--- src/rtl/mips_pkg.sv ---
// mips_pkg -- constants and types shared by the instruction-fetch slice.
//   NOP       : instruction word delivered in place of a squashed fetch
//   PC_INC    : byte distance between consecutive instruction words
//   fetch_state_t : FETCH (request outstanding) / HOLD (word parked, no request)
//   next_pc   : sequential successor of a PC, wrapping modulo 2^32
//   align_pc  : force a redirect address onto a word boundary
package mips_pkg;

  localparam logic [31:0] NOP    = 32'h0000_0000;
  localparam logic [31:0] PC_INC = 32'd4;

  typedef enum logic {
    FETCH = 1'b0,
    HOLD  = 1'b1
  } fetch_state_t;

  function automatic logic [31:0] next_pc(input logic [31:0] pc);
    return pc + PC_INC;
  endfunction

  function automatic logic [31:0] align_pc(input logic [31:0] addr);
    return addr & ~32'h0000_0003;
  endfunction

endpackage

--- src/rtl/ifetch_if.sv ---
// ifetch_if -- instruction-memory port of the fetch stage.
//   imem_req   : fetch stage is asking for the word at imem_addr
//   imem_addr  : word-aligned fetch address (the current PC)
//   imem_ready : memory side says imem_rdata is valid for imem_addr this cycle
//   imem_rdata : instruction word
// Handshake: a word is consumed on a rising clock edge where imem_req and
// imem_ready are both high; imem_addr stays put until that happens (or until
// a redirect/reset moves it). imem_ready seen while imem_req is low is ignored.
// Modports: master = fetch stage, slave = instruction memory.
interface ifetch_if;

  logic        imem_req;
  logic [31:0] imem_addr;
  logic        imem_ready;
  logic [31:0] imem_rdata;

  modport master (
    output imem_req,
    output imem_addr,
    input  imem_ready,
    input  imem_rdata
  );

  modport slave (
    input  imem_req,
    input  imem_addr,
    output imem_ready,
    output imem_rdata
  );

endinterface

--- src/rtl/ifetch_skid.sv ---
// ifetch_skid -- one-entry buffer for a fetched word that arrived while the
// decode stage was stalled.
//   clk, reset : clock, synchronous active-low reset
//   load       : capture load_instr/load_addr and mark full
//   drain      : entry has been handed downstream; mark empty
//   clear      : discard the entry (redirect)
//   load_instr, load_addr : incoming instruction and its PC+4
//   instr, addr, full     : stored entry and occupancy flag
// Priority: reset, clear, load, drain.
module ifetch_skid
  import mips_pkg::*;
(
  input  logic        clk,
  input  logic        reset,
  input  logic        load,
  input  logic        drain,
  input  logic        clear,
  input  logic [31:0] load_instr,
  input  logic [31:0] load_addr,
  output logic [31:0] instr,
  output logic [31:0] addr,
  output logic        full
);

  always_ff @(posedge clk) begin
    if (!reset || clear) begin
      instr <= NOP;
      addr  <= 32'h0000_0000;
      full  <= 1'b0;
    end else if (load) begin
      instr <= load_instr;
      addr  <= load_addr;
      full  <= 1'b1;
    end else if (drain) begin
      full  <= 1'b0;
    end
  end

endmodule

--- src/rtl/ifetch.sv ---
// ifetch -- instruction-fetch stage feeding the IF/ID register.
// Parameter RESET_VECTOR : PC loaded by reset.
// Ports:
//   clk, reset            : clock, synchronous active-low reset
//   stall                 : decode hazard; IF/ID outputs frozen while high
//   branch_taken/_target  : redirect from a later stage (overrides stall)
//   imem                  : instruction-memory port (ifetch_if.master)
//   addressout            : PC+4 of the delivered instruction
//   instructionout        : delivered instruction
//   validout              : addressout/instructionout carry a real instruction
//   fsm_state             : current FETCH/HOLD state, for observation
//   fetch_stall_cnt       : only with IFETCH_PERF_CNT_EN defined; saturating
//                           count of cycles spent in HOLD or waiting on memory
// A word arriving while stalled is parked in ifetch_skid and the stage stops
// requesting (HOLD) until the stall lifts, so no memory response is lost.
module ifetch
  import mips_pkg::*;
#(
  parameter logic [31:0] RESET_VECTOR = 32'h0000_0000
) (
  input  logic         clk,
  input  logic         reset,
  input  logic         stall,
  input  logic         branch_taken,
  input  logic [31:0]  branch_target,
  ifetch_if.master     imem,
  output logic [31:0]  addressout,
  output logic [31:0]  instructionout,
  output logic         validout,
  output fetch_state_t fsm_state
`ifdef IFETCH_PERF_CNT_EN
  ,
  output logic [31:0]  fetch_stall_cnt
`endif
);

  fetch_state_t state;
  logic [31:0]  pc;

  logic         skid_load;
  logic         skid_drain;
  logic [31:0]  skid_instr;
  logic [31:0]  skid_addr;
  logic         skid_full;

  assign imem.imem_req  = (state == FETCH);
  assign imem.imem_addr = pc;
  assign fsm_state      = state;

  // A redirect wins over everything, so a word returned in the redirect
  // cycle never reaches the buffer.
  assign skid_load  = !branch_taken && (state == FETCH) && imem.imem_ready && stall;
  assign skid_drain = !branch_taken && (state == HOLD) && !stall;

  ifetch_skid u_skid (
    .clk        (clk),
    .reset      (reset),
    .load       (skid_load),
    .drain      (skid_drain),
    .clear      (branch_taken),
    .load_instr (imem.imem_rdata),
    .load_addr  (next_pc(pc)),
    .instr      (skid_instr),
    .addr       (skid_addr),
    .full       (skid_full)
  );

  always_ff @(posedge clk) begin
    if (!reset) begin
      state          <= FETCH;
      pc             <= RESET_VECTOR;
      addressout     <= 32'h0000_0000;
      instructionout <= NOP;
      validout       <= 1'b0;
    end else if (branch_taken) begin
      state          <= FETCH;
      pc             <= align_pc(branch_target);
      addressout     <= 32'h0000_0000;
      instructionout <= NOP;
      validout       <= 1'b0;
    end else begin
      case (state)
        FETCH: begin
          if (imem.imem_ready) begin
            pc <= next_pc(pc);
            if (stall) begin
              state <= HOLD;
            end else begin
              addressout     <= next_pc(pc);
              instructionout <= imem.imem_rdata;
              validout       <= 1'b1;
            end
          end else if (!stall) begin
            // Bubble into decode while memory is busy.
            validout <= 1'b0;
          end
        end
        HOLD: begin
          if (!stall) begin
            addressout     <= skid_addr;
            instructionout <= skid_instr;
            validout       <= skid_full;
            state          <= FETCH;
          end
        end
        default: state <= FETCH;
      endcase
    end
  end

`ifdef IFETCH_PERF_CNT_EN
  logic [31:0] stall_cnt;

  always_ff @(posedge clk) begin
    if (!reset) begin
      stall_cnt <= 32'h0000_0000;
    end else if (((state == HOLD) || !imem.imem_ready) && (stall_cnt != 32'hFFFF_FFFF)) begin
      stall_cnt <= stall_cnt + 32'd1;
    end
  end

  assign fetch_stall_cnt = stall_cnt;
`endif

endmodule

--- src/flat_wrapper.sv ---
// flat-port wrapper written by rule: the top's interface ports become plain ports
module ifetch_flat import mips_pkg::*;
#(
  parameter logic [31:0] RESET_VECTOR = 32'h0000_0000
)
  (clk, reset, stall, branch_taken, branch_target, addressout, instructionout, validout, fsm_state, imem_imem_req, imem_imem_addr, imem_imem_ready, imem_imem_rdata);
  ifetch_if imem_i ();
  input  logic clk;
  input  logic reset;
  input  logic stall;
  input  logic branch_taken;
  input  logic [31:0] branch_target;
  output logic [31:0] addressout;
  output logic [31:0] instructionout;
  output logic validout;
  output fetch_state_t fsm_state;
  output wire logic [$bits(imem_i.imem_req)-1:0] imem_imem_req;
  output wire logic [$bits(imem_i.imem_addr)-1:0] imem_imem_addr;
  input wire logic [$bits(imem_i.imem_ready)-1:0] imem_imem_ready;
  input wire logic [$bits(imem_i.imem_rdata)-1:0] imem_imem_rdata;
  assign imem_imem_req = imem_i.imem_req;
  assign imem_imem_addr = imem_i.imem_addr;
  assign imem_i.imem_ready = imem_imem_ready;
  assign imem_i.imem_rdata = imem_imem_rdata;
  ifetch #(.RESET_VECTOR(RESET_VECTOR)) u_core (.clk(clk), .reset(reset), .stall(stall), .branch_taken(branch_taken), .branch_target(branch_target), .imem(imem_i), .addressout(addressout), .instructionout(instructionout), .validout(validout), .fsm_state(fsm_state));
endmodule
--- config.mk ---
export PLATFORM = ihp-sg13g2
export DESIGN_NAME = ifetch_flat
export DESIGN_NICKNAME = d
export VERILOG_FILES = /design/src/rtl/mips_pkg.sv /design/src/rtl/ifetch_if.sv /design/src/rtl/ifetch_skid.sv /design/src/rtl/ifetch.sv /design/src/flat_wrapper.sv
export SDC_FILE = /design/constraint.sdc
export NUM_CORES = 1
export LEC_CHECK = 0
export BUFFER_PORTS_ARGS = -buffer_cell sg13g2_buf_2
export CORE_MARGIN = 17
export CORE_UTILIZATION = 51
export CTS_CLUSTER_DIAMETER = 150
export CTS_CLUSTER_SIZE = 4
export DETAILED_ROUTE_END_ITERATION = 10
export GPL_ROUTABILITY_DRIVEN = 0
export HOLD_SLACK_MARGIN = 0.08
export PLACE_DENSITY = 0.78
export SETUP_SLACK_MARGIN = 0.15
export SYNTH_ARGS = -nofsm -noshare
export SYNTH_HDL_FRONTEND = slang
export SYNTH_SLANG_ARGS = --single-unit
--- constraint.sdc ---
create_clock -name clk -period 1.2 [get_ports clk]
set_input_delay 0.24 -clock clk [delete_from_list [all_inputs] [get_ports clk]]
set_output_delay 0.24 -clock clk [all_outputs]
set_load 0.05 [all_outputs]
==> results.py, run 1 <==
metrics = {
    "final_layout": {
        "finish.utilization": 0.869,
        "layout_commonest_cell": "buf_2",
        "layout-drive-gt1-share": 0.418,
        "area_growth_pct": 67.7,
        "layout_common_cells": "171 x buf_2, 157 x tiehi, 133 x dfrbpq_1, 111 x buf_8, 103 x buf_1",
        "finalNetCount": 1579,
        "num_antenna_cells": 0,
        "fin_cells": 1515,
    },
    "critical_path": {
        "criticalPathCategory": "flip-flop to flip-flop",
        "path_cells": "nand4_1, buf_1, buf_2, nor4_2, buf_2, xor2_1, o21ai_1, nand2_1",
        "cp-end-kind": "flip-flop",
        "critPathTopFamily": "simple AND/OR/NAND/NOR gates",
        "path_common_cell": "buf_2",
        "critical-path-max-stage-delay_ps": 220,
        "endpoint": "u_core.addressout[15]$_SDFFE_PP0P_",
        "worstPathMaxFanout": 3,
        "start_kind": "flip-flop",
        "required_ps": 1450,
        "crit_start": "u_core.imem.imem_addr[11]$_SDFFE_PN0P_",
        "cp_num_cells": 8,
        "worst-r2r-setup-slack_ps": -280,
        "crit_path_top_delay_cell": "nand4_1",
        "rr_worst_depth": 8,
        "arrival_ps": 1730,
        "r2r-end": "u_core.addressout[15]$_SDFFE_PP0P_",
        "regToRegStartpoint": "u_core.imem.imem_addr[11]$_SDFFE_PN0P_",
        "cp_num_buf_inv": 3,
    },
    "outcome": {
        "status": "complete, but fails checks",
        "failed_checks": "max-fanout violations, negative setup slack",
    },
    "route": {
        "drc": 0,
        "metal2_length_um": 26500,
        "dr.first_iter.drc_count": 873,
        "avgRoutedWirePerCell_um": 34.1,
        "wl_metal3_um": 19700,
        "drtAntennaViolNets": 0,
        "drt-total-wl_um": 51600,
        "metal4RoutedLength_um": 5390,
        "viasPerCell": 6.38,
        "first_pass_iters": 5,
        "via_count": 9663,
    },
    "clock_tree": {
        "cts_buffer_depth": 3,
        "cts-htree-levels": 5,
        "cts_root_buf": "buf_8",
        "clk_pin_slew_ps": 30,
        "numCtsBuffers": 49,
        "clk-insertion-delay-late_ps": 380,
        "cts_sinks": 157,
        "cts_tree": "done",
    },
    "sta": {
        "setup_viol": 77,
        "min_period_ps": 1480,
        "fmax_mhz": 675,
        "fin_skew_ps": 10.3,
        "relSlewSlack": 0.890,
        "finalSetupTns_ps": -10890,
        "maxSlewViolCount": 0,
        "grt_setup_unrepaired": "yes",
        "drv_fanout": 1,
        "fin_crit_sh": 1.23,
        "hold_violations": 0,
        "timing.final.ws_setup_ps": -281,
        "worstMarginPinSlew_ps": 277,
    },
    "flow_run": {
        "cap_violations": 0,
    },
    "logic_synthesis": {
        "ys_seq_area_frac": 0.507,
        "synth-seq-cells": 157,
        "syn_area_um2": 15200,
        "yosys_warnings": 1,
        "synthCells": 940,
        "ys_types": 33,
        "synth-main-ff-cell": "dfrbpq_1",
        "syn_avg_cell_area_um2": 16.1,
    },
    "global_routing": {
        "track_usage": 0.129,
        "grt_first_pass_wirelength_um": 62900,
        "grt_overflow": 0,
        "grt_start_max_net_pins": 17,
        "antenna_found_initial": 0,
        "grt_pass1_vias": 8854,
    },
    "floorplan": {
        "start_util": 0.518,
        "design.core.area_um2": 29200,
        "top_level_ports": 168,
        "die_w_um": 206,
        "die_y_um": 206,
        "row_count": 45,
        "taps": 0,
        "design.die.area_um2": 42600,
    },
    "pwr": {
        "p_leak_nw": 560,
        "peakVddDrop_v": 0.0116,
        "power_density_nw_per_um2": 603,
    },
    "worst_hold_path": {
        "hold_path.class": "input port to flip-flop",
    },
    "place": {
        "dpl.cell_count": 1337,
        "detailed_place_hpwl_um": 25200,
        "port_buffers": 161,
    },
}
## synthesized netlist by cell type, types with 3 or more instances
cell / n / area (um2)
nand2_1: 114 / 827
a221oi_1: 4 / 58.1
dfrbpq_1: 157 / 7690
buf_8: 8 / 189
nor3_1: 68 / 617
a21oi_1: 86 / 780
nor2b_1: 6 / 54.4
o21ai_1: 73 / 662
nand3_1: 31 / 281
nor2_1: 114 / 827
xor2_1: 23 / 334
nand4_1: 23 / 250
buf_2: 12 / 109
inv_1: 13 / 70.8
and2_1: 19 / 172
buf_4: 5 / 72.6
xnor2_1: 35 / 508
buf_1: 78 / 566
a21o_1: 3 / 38.1
and3_1: 9 / 114
nor4_1: 7 / 76.2
mux2_1: 38 / 689
## worst reg2reg max path, stage delays in order (launching register included)
cell and delay [ps]:
dfrbpq_2 200, nand4_1 220, buf_1 140, buf_2 90, nor4_2 150, buf_2 150
xor2_1 110, o21ai_1 190, nand2_1 100
## metal layers
layer | global-route usage | share of wire
Metal2 | 0.343 | 0.51
Metal3 | 0.183 | 0.38
Metal4 | 0.00751 | 0.10
Metal5 | 0 | 0.00076
## how the worst min path moves through the flow
stage / start / endpoint / cells past startpoint
floorplan: u_core.u_skid.instr[5]$_SDFFE_PP0P_ / u_core.u_skid.instr[5]$_SDFFE_PP0P_ / 2
global placement: u_core.addressout[7]$_SDFFE_PP0P_ / u_core.addressout[7]$_SDFFE_PP0P_ / 2
detailed placement: u_core.addressout[7]$_SDFFE_PP0P_ / u_core.addressout[7]$_SDFFE_PP0P_ / 2
CTS: branch_target[25] / u_core.imem.imem_addr[25]$_SDFFE_PN0P_ / 3
global route: branch_target[18] / u_core.imem.imem_addr[18]$_SDFFE_PN0P_ / 3
finish: branch_target[18] / u_core.imem.imem_addr[18]$_SDFFE_PN0P_ / 3
## timing repair
item / 4_1_cts / 5_1_grt
endpoints found under the setup margin: 153 / 182
setup buffers: 33 / 36
hold endpoints to repair: 53 / 0
gates resized for setup: 301 / 161
hold buffers: 53 / 0
cloned: 0 / 0
pin swaps: 120 / 101
## report_power, final
part / internal [mW] / switching, mW / total, mW
registers: 7.29 / 0.0921 / 7.38
clock network: 4.00 / 1.97 / 5.98
logic: 0.933 / 1.04 / 1.98
## registers in the layout, summed over array words and instances (netlist names)
register	count
u_core.imem.imem_addr	30
u_core.addressout	30
u_core.u_skid.instr	32
u_core.instructionout	32
u_core.validout	1
u_core.u_skid.addr	30
u_core.u_skid.full	1
u_core.fsm_state	1
## cells by family (layout without fill, tap and decap cells)
kind of cell    Yosys count  count (layout)  share of synthesized area
xor+xnor                 58              58                     0.0555
other cells               2             161                   0.000958
compound gates          168             168                      0.103
simple gates            401             401                      0.221
flops                   157             157                      0.507
buf+inv                 116             532                     0.0664
mux                      38              38                     0.0455
## area by class of cell
type | count | area (um2)
Sequential cell | 157 | 7730
Clock inverter | 3 | 16.3
Multi-Input combinational cell | 665 | 7680
Timing Repair Buffer | 463 | 7200
Fill cell | 758 | 3820
Tie cell | 161 | 1170
Inverter | 13 | 83.5
Clock buffer | 53 | 1530
## per-stage QoR
step / setup WS (ps) / instance area, um2 / power (mW) / hold slack, ps
after floorplan: -167 / 17200 / 8.24 / 277
after global placement: -32.7 / 19000 / 8.57 / 280
after detailed placement: -95.9 / 19000 / 8.59 / 285
after CTS: -82.1 / 23800 / 14.8 / 80.2
after global routing: -363 / 25400 / 15.7 / 68.2
final: -281 / 25400 / 15.3 / 84.1
No activity file was read; power rests on OpenSTA's default activity.
==> inputs of run 2 (changes only) <==
- CELL_PAD_IN_SITES_DETAIL_PLACEMENT: not set -> 0
- CELL_PAD_IN_SITES_GLOBAL_PLACEMENT: not set -> 2
- CORE_UTILIZATION: 51 -> 33
- HOLD_SLACK_MARGIN: 0.08 -> 0.1
- PLACE_DENSITY: 0.78 -> not set
- PLACE_DENSITY_LB_ADDON: not set -> 0.1
==> run 2 against run 1 <==
  * Critical endpoint is now u_core.addressout[22]$_SDFFE_PP0P_
  * Wire length decreased by 26%
  * Worst setup slack improved by 170 ps
  * The flow still finishes with violations (max-fanout violations, negative setup slack)
  * Critical path type unchanged
  * Die area increased by 45%
  * Cell area increased by 5.6%
==> results.py, run 2 (synthesis results as in run 1) <==
metrics = {
    "final_layout": {
        "layout_common_cells": "157 x tiehi, 153 x buf_2, 128 x buf_1, 123 x buf_8, 120 x dfrbpq_1",
        "fin_cells": 1568,
        "reg_top3": "u_core.instructionout x32, u_core.u_skid.instr x32",
        "stdcell_area_um2": 26800,
        "layout-drive-gt1-share": 0.444,
        "area_growth_pct": 77.1,
        "num_antenna_cells": 0,
        "layout_commonest_cell": "tiehi",
        "finalNetCount": 1631,
    },
    "clock_tree": {
        "cts_tree": "done",
        "cts-htree-levels": 5,
        "cts_root_buf": "buf_8",
        "numCtsBuffers": 49,
        "cts_buffer_depth": 3,
        "clk_pin_slew_ps": 30,
        "clk-insertion-delay-late_ps": 390,
        "cts_sinks": 157,
    },
    "outcome": {
        "status": "complete, but fails checks",
        "failed_checks": "max-fanout violations, negative setup slack",
    },
    "sta": {
        "holdWs_ps": 133,
        "min_period_ps": 1310,
        "timing.final.ws_setup_ps": -111,
        "grt_setup_unrepaired": "yes",
        "hold_violations": 0,
        "worstMarginPinSlew_ps": 257,
        "fmax_mhz": 763,
        "drv_fanout": 1,
        "setup_viol": 50,
        "fin_skew_ps": 20.2,
        "fin_crit_sh": 1.09,
        "maxSlewViolCount": 0,
        "relSlewSlack": 0.897,
    },
    "critical_path": {
        "regToRegStartpoint": "u_core.imem.imem_addr[9]$_SDFFE_PN0P_",
        "path_cells": "nand4_1, nor4_2, buf_8, buf_16, nand4_1, xor2_1, o21ai_1",
        "criticalPathCategory": "flip-flop to flip-flop",
        "cp_num_cells": 7,
        "cp-end-kind": "flip-flop",
        "rr_worst_depth": 7,
        "crit_path_top_delay_cell": "nor4_2",
        "crit_start": "u_core.imem.imem_addr[9]$_SDFFE_PN0P_",
        "critPathTopFamily": "simple AND/OR/NAND/NOR gates",
        "r2r-end": "u_core.addressout[22]$_SDFFE_PP0P_",
        "worst-r2r-setup-slack_ps": -110,
        "start_kind": "flip-flop",
        "endpoint": "u_core.addressout[22]$_SDFFE_PP0P_",
        "path_common_cell": "nand4_1",
        "cp_num_buf_inv": 2,
        "critical-path-max-stage-delay_ps": 270,
        "worstPathMaxFanout": 7,
        "required_ps": 1460,
        "arrival_ps": 1570,
    },
    "route": {
        "dr.first_iter.drc_count": 265,
        "via_count": 7998,
        "metal2_length_um": 20800,
        "highest_layer": "Metal4",
        "viasPerCell": 5.10,
        "avgRoutedWirePerCell_um": 24.3,
        "metal4RoutedLength_um": 263,
        "drc": 0,
        "drtAntennaViolNets": 0,
        "drt-total-wl_um": 38100,
        "wl_metal3_um": 17000,
        "first_pass_iters": 4,
    },
    "pwr": {
        "peakVddDrop_v": 0.0129,
        "totalPowerFinal_mw": 15.3,
        "power_density_nw_per_um2": 571,
        "p_leak_nw": 1420,
    },
    "global_routing": {
        "grt_first_pass_wirelength_um": 59100,
        "grt_pass1_vias": 8872,
        "grt_start_max_net_pins": 17,
        "antenna_found_initial": 0,
        "track_usage": 0.0816,
        "grt_overflow": 0,
    },
    "floorplan": {
        "taps": 0,
        "design.die.area_um2": 61700,
        "top_level_ports": 168,
        "start_util": 0.335,
        "die_y_um": 248,
        "die_w_um": 248,
        "row_count": 56,
        "design.core.area_um2": 45200,
    },
    "place": {
        "port_buffers": 161,
        "dpl.cell_count": 1349,
        "detailed_place_hpwl_um": 27300,
        "post_dp_cell_area_um2": 19200,
        "place_ws_ps": -273,
    },
    "worst_hold_path": {
        "hold_path.class": "input port to flip-flop",
        "whs_path_depth": 4,
    },
    "flow_run": {
        "cap_violations": 0,
    },
}
==> run 2: changes by cell type in the layout (fill, tap and decap cells not counted), sizes merged <==
cell,before,now
dlygate4sd3,53,60
buf,463,509
==> run 2: how the worst min path moves through the flow <==
stage,startpoint,endpoint,slack [ps]
2_1_floorplan,u_core.u_skid.instr[5]$_SDFFE_PP0P_,u_core.u_skid.instr[5]$_SDFFE_PP0P_,280
4_1_cts,stall,u_core.u_skid.full$_SDFFE_PP0P_,100
3_3_place_gp,u_core.addressout[2]$_SDFFE_PP0P_,u_core.addressout[2]$_SDFFE_PP0P_,280
6_report,branch_target[2],u_core.imem.imem_addr[2]$_SDFFE_PN0P_,130
5_1_grt,stall,u_core.u_skid.full$_SDFFE_PP0P_,110
3_5_place_dp,u_core.addressout[15]$_SDFFE_PP0P_,u_core.addressout[15]$_SDFFE_PP0P_,280
==> run 2: per-stage QoR <==
| step | util | setup TNS [ps] |
|---|---|---|
| 6_report | 0.594 | -2860 |
| 3_3_place_gp | 0.425 | -3170 |
| 2_1_floorplan | - | -3530 |
| 3_5_place_dp | 0.425 | -14960 |
| 5_1_grt | 0.594 | -5620 |
| 4_1_cts | 0.547 | -3690 |
==> run 2: where the power goes <==
| group | switching, mW | internal (mW) | total, mW |
|---|---|---|---|
| sequential | 0.0759 | 7.30 | 7.37 |
| combinational | 0.953 | 1.12 | 2.08 |
| clock | 1.87 | 4.01 | 5.88 |
| total | 2.90 | 12.4 | 15.3 |
==> run 2: layer usage <==
metal / vias to the layer above / global-route usage
Metal1: 4397 / -
Metal2: 3552 / 0.194
Metal3: 49 / 0.138
Metal4: 0 / 0
Metal5: - / 0
==> run 2: layout make-up <==
| class | instances | area (um2) |
|---|---|---|
| tie cells | 161 | 1170 |
| multi-input cells | 665 | 7780 |
| flip-flops and latches | 157 | 7760 |
| repair buffers | 515 | 8500 |
| fillers | 2354 | 18400 |
| inverters | 13 | 83.5 |
| clock inverters | 3 | 16.3 |
| clock buffers | 54 | 1540 |
==> run 2: timing repair <==
action                     4_1_cts  5_1_grt
hold endpoints to repair        60        0
gates resized for setup        363      214
hold buffers                    60        0
setup buffers                   45       57
setup endpoints to repair      185      199
pin swaps                      164      129
==> run 2: worst register-to-register path, stage delays in order (launching register included) <==
cell and delay [ps]:
dfrbpq_2 200, nand4_1 170, nor4_2 270, buf_8 150, buf_16 70, nand4_1 110
xor2_1 140, o21ai_1 100
==> inputs of run 3 (changes only) <==
- CORE_UTILIZATION: 33 -> 35
- SYNTH_HIERARCHICAL: not set -> 1
- clock period: 1.2 -> 1.5 ns (I/O delays scaled with it)
==> run 3 against run 2 <==
  * Critical path type unchanged
  * First-iteration DRC count fell by 2.6%
  * Area after synthesis rose by 5.8%
  * Power fell by 25%
  * Via count fell by 4.7%
  * Cell area fell by 19%
  * Clock skew fell by 15 ps
  * Maximum frequency fell by 7.0%
  * The run ends with max-fanout violations unresolved
  * Utilization fell by 11 points
  * Non-clock buffer count fell by 130
==> results.py, run 3 <==
metrics = {
    "outcome": {
        "status": "complete, but fails checks",
        "failed_checks": "max-fanout violations",
    },
    "logic_synthesis": {
        "syn_avg_cell_area_um2": 16.6,
        "ys_top_cells_by_area": "dfrbpq_1 49%, nand2_1 5.1%, a21oi_2 4.5%",
        "syn_area_um2": 16000,
        "synth-seq-cells": 161,
        "synth.most_common_cell": "dfrbpq_1",
        "synthCells": 965,
        "ys_types": 34,
        "netlist.area_leader.share": 0.492,
        "synth-main-ff-cell": "dfrbpq_1",
        "yosysTopAreaCell": "dfrbpq_1",
        "ys_seq_area_frac": 0.492,
        "yosys_warnings": 5,
        "synth_common_cells": "161 x dfrbpq_1, 112 x nand2_1, 93 x nor2_1",
    },
    "floorplan": {
        "die_y_um": 248,
        "row_count": 56,
        "start_util": 0.355,
        "design.die.area_um2": 61500,
        "die_w_um": 248,
        "taps": 0,
        "top_level_ports": 168,
        "design.core.area_um2": 45200,
    },
    "critical_path": {
        "cp-end-kind": "flip-flop",
        "required_ps": 1750,
        "arrival_ps": 1660,
        "worst-r2r-setup-slack_ps": 90,
        "r2r-end": "u_core/imem.imem_addr[21]$_SDFFE_PN0P_",
        "rr_worst_depth": 9,
        "crit_start": "u_core/imem.imem_addr[5]$_SDFFE_PN0P_",
        "regToRegStartpoint": "u_core/imem.imem_addr[5]$_SDFFE_PN0P_",
        "worstPathMaxFanout": 6,
        "criticalPathCategory": "flip-flop to flip-flop",
        "start_kind": "flip-flop",
    },
    "worst_hold_path": {
        "min_from": "imem_imem_rdata[29]",
        "whs_path_depth": 3,
        "min_delay_worst_endpoint": "u_core/u_skid/instr[29]$_SDFFE_PP0P_",
        "hold_path.class": "input port to flip-flop",
    },
    "clock_tree": {
        "clk-insertion-delay-late_ps": 370,
        "cts-htree-levels": 5,
        "cts_tree": "done",
        "cts_buffer_depth": 3,
        "numCtsBuffers": 49,
        "cts_sinks": 161,
        "clk_pin_slew_ps": 30,
        "cts_root_buf": "buf_8",
    },
    "route": {
        "metal4RoutedLength_um": 393,
        "first_pass_iters": 4,
        "via_count": 7626,
        "metal2_length_um": 17900,
        "viasPerCell": 5.17,
        "drt-total-wl_um": 35500,
        "dr.first_iter.drc_count": 258,
        "wl_metal3_um": 17200,
        "drtAntennaViolNets": 0,
        "avgRoutedWirePerCell_um": 24.1,
        "drc": 0,
    },
    "final_layout": {
        "layout_common_cells": "186 x buf_2, 161 x tiehi, 147 x buf_1, 144 x dfrbpq_1, 111 x nand2_1",
        "layout_commonest_cell": "buf_2",
        "finalNetCount": 1543,
        "area_growth_pct": 35.0,
        "fin_cells": 1475,
        "num_antenna_cells": 0,
        "layout-drive-gt1-share": 0.241,
        "stdcell_area_um2": 21700,
    },
    "global_routing": {
        "grt_first_pass_wirelength_um": 54300,
        "track_usage": 0.0763,
        "antenna_found_initial": 0,
        "grt_start_max_net_pins": 17,
        "grt_pass1_vias": 8379,
        "grt_overflow": 0,
    },
    "pwr": {
        "power_density_nw_per_um2": 534,
        "p_leak_nw": 1580,
        "seq_power_share": 0.519,
        "p_clk_frac": 0.398,
        "comb_power_share": 0.082,
        "peakVddDrop_v": 0.0234,
        "switching_power_mw": 2.06,
        "internal_power_mw": 9.51,
        "swShare": 0.178,
    },
    "sta": {
        "relSlewSlack": 0.860,
        "fin_skew_ps": 5.34,
        "grt_setup_unrepaired": "yes",
        "hold_violations": 0,
        "finalSetupTns_ps": 0,
        "fmax_mhz": 710,
        "timing.final.ws_setup_ps": 90.8,
        "drv_fanout": 1,
        "maxSlewViolCount": 0,
        "worstMarginPinSlew_ps": 351,
        "min_period_ps": 1410,
        "setup_viol": 0,
        "fin_crit_sh": 0.939,
    },
    "flow_run": {
        "cap_violations": 0,
    },
    "place": {
        "detailed_place_hpwl_um": 27300,
        "dpl.cell_count": 1352,
        "place_ws_ps": 8.26,
        "port_buffers": 163,
        "post_dp_cell_area_um2": 19100,
    },
}
-- run 3: metal layers --
| layer | share of wire | up-vias | track usage |
|---|---|---|---|
| Metal1 | - | 4227 | - |
| Metal5 | 0 | - | 0 |
| Metal3 | 0.49 | 58 | 0.137 |
| Metal4 | 0.011 | 0 | 0 |
| Metal2 | 0.50 | 3341 | 0.172 |
-- run 3: worst max path at each step --
stage / to / cells after the start
2_1_floorplan: u_core/imem.imem_addr[31]$_SDFFE_PN0P_ / 8
3_3_place_gp: u_core/imem.imem_addr[29]$_SDFFE_PN0P_ / 7
3_5_place_dp: u_core/u_skid/addr[13]$_SDFFE_PP0P_ / 7
4_1_cts: u_core/u_skid/addr[27]$_SDFFE_PP0P_ / 7
5_1_grt: u_core/imem.imem_addr[21]$_SDFFE_PN0P_ / 9
6_report: u_core/imem.imem_addr[21]$_SDFFE_PN0P_ / 9
-- run 3: timing repair --
action	CTS	global route
gates resized for setup	15	24
hold endpoints to repair	26	3
setup buffers	5	37
gates cloned	0	0
setup endpoints to repair	34	49
hold buffers	26	3
pin swaps	6	39
-- run 3: stage by stage --
stage	total power [mW]	utilization	hold slack [ps]
2_1_floorplan	6.65	-	279
3_3_place_gp	6.95	0.423	283
3_5_place_dp	6.95	0.423	293
4_1_cts	11.7	0.469	100
5_1_grt	12.0	0.479	102
6_report	11.6	0.479	125
-- run 3: cell families after synthesis --
logic type             Yosys count  share of synthesized area
AND/OR/NAND/NOR                432                      0.234
AO/OA/AOI/OAI                  175                      0.121
flip-flops                     161                      0.492
buffers and inverters          105                     0.0633
XOR/XNOR                        53                     0.0480
multiplexers                    36                     0.0407
other                            3                    0.00136
-- run 3: layout make-up --
cell class | instances | area (um2)
clock buffer | 51 | 1520
timing repair buffer | 385 | 3710
clock inverter | 1 | 5.44
fill | 2770 | 23600
inverter | 16 | 87.1
tie | 165 | 1200
multi-input combinational | 696 | 7210
sequential | 161 | 7920
-- run 3: worst max-delay path: stages, from the launching register on --
cell	delay (ps)
dfrbpq_2	200
and4_2	250
buf_2	120
nand2_2	60
buf_4	110
buf_1	80
buf_1	70
nor4_1	190
xnor2_1	140
a21oi_1	80
-- run 3: power groups by stage --
stage                     registers (mW)  clock network [mW]  logic, mW
after floorplan                     6.20                   0      0.446
after detailed placement            6.06                   0      0.892
final                               6.01                4.61      0.953
after CTS                           6.01                4.71      0.939
after global routing                6.02                4.92       1.06
after global placement              6.06                   0      0.893
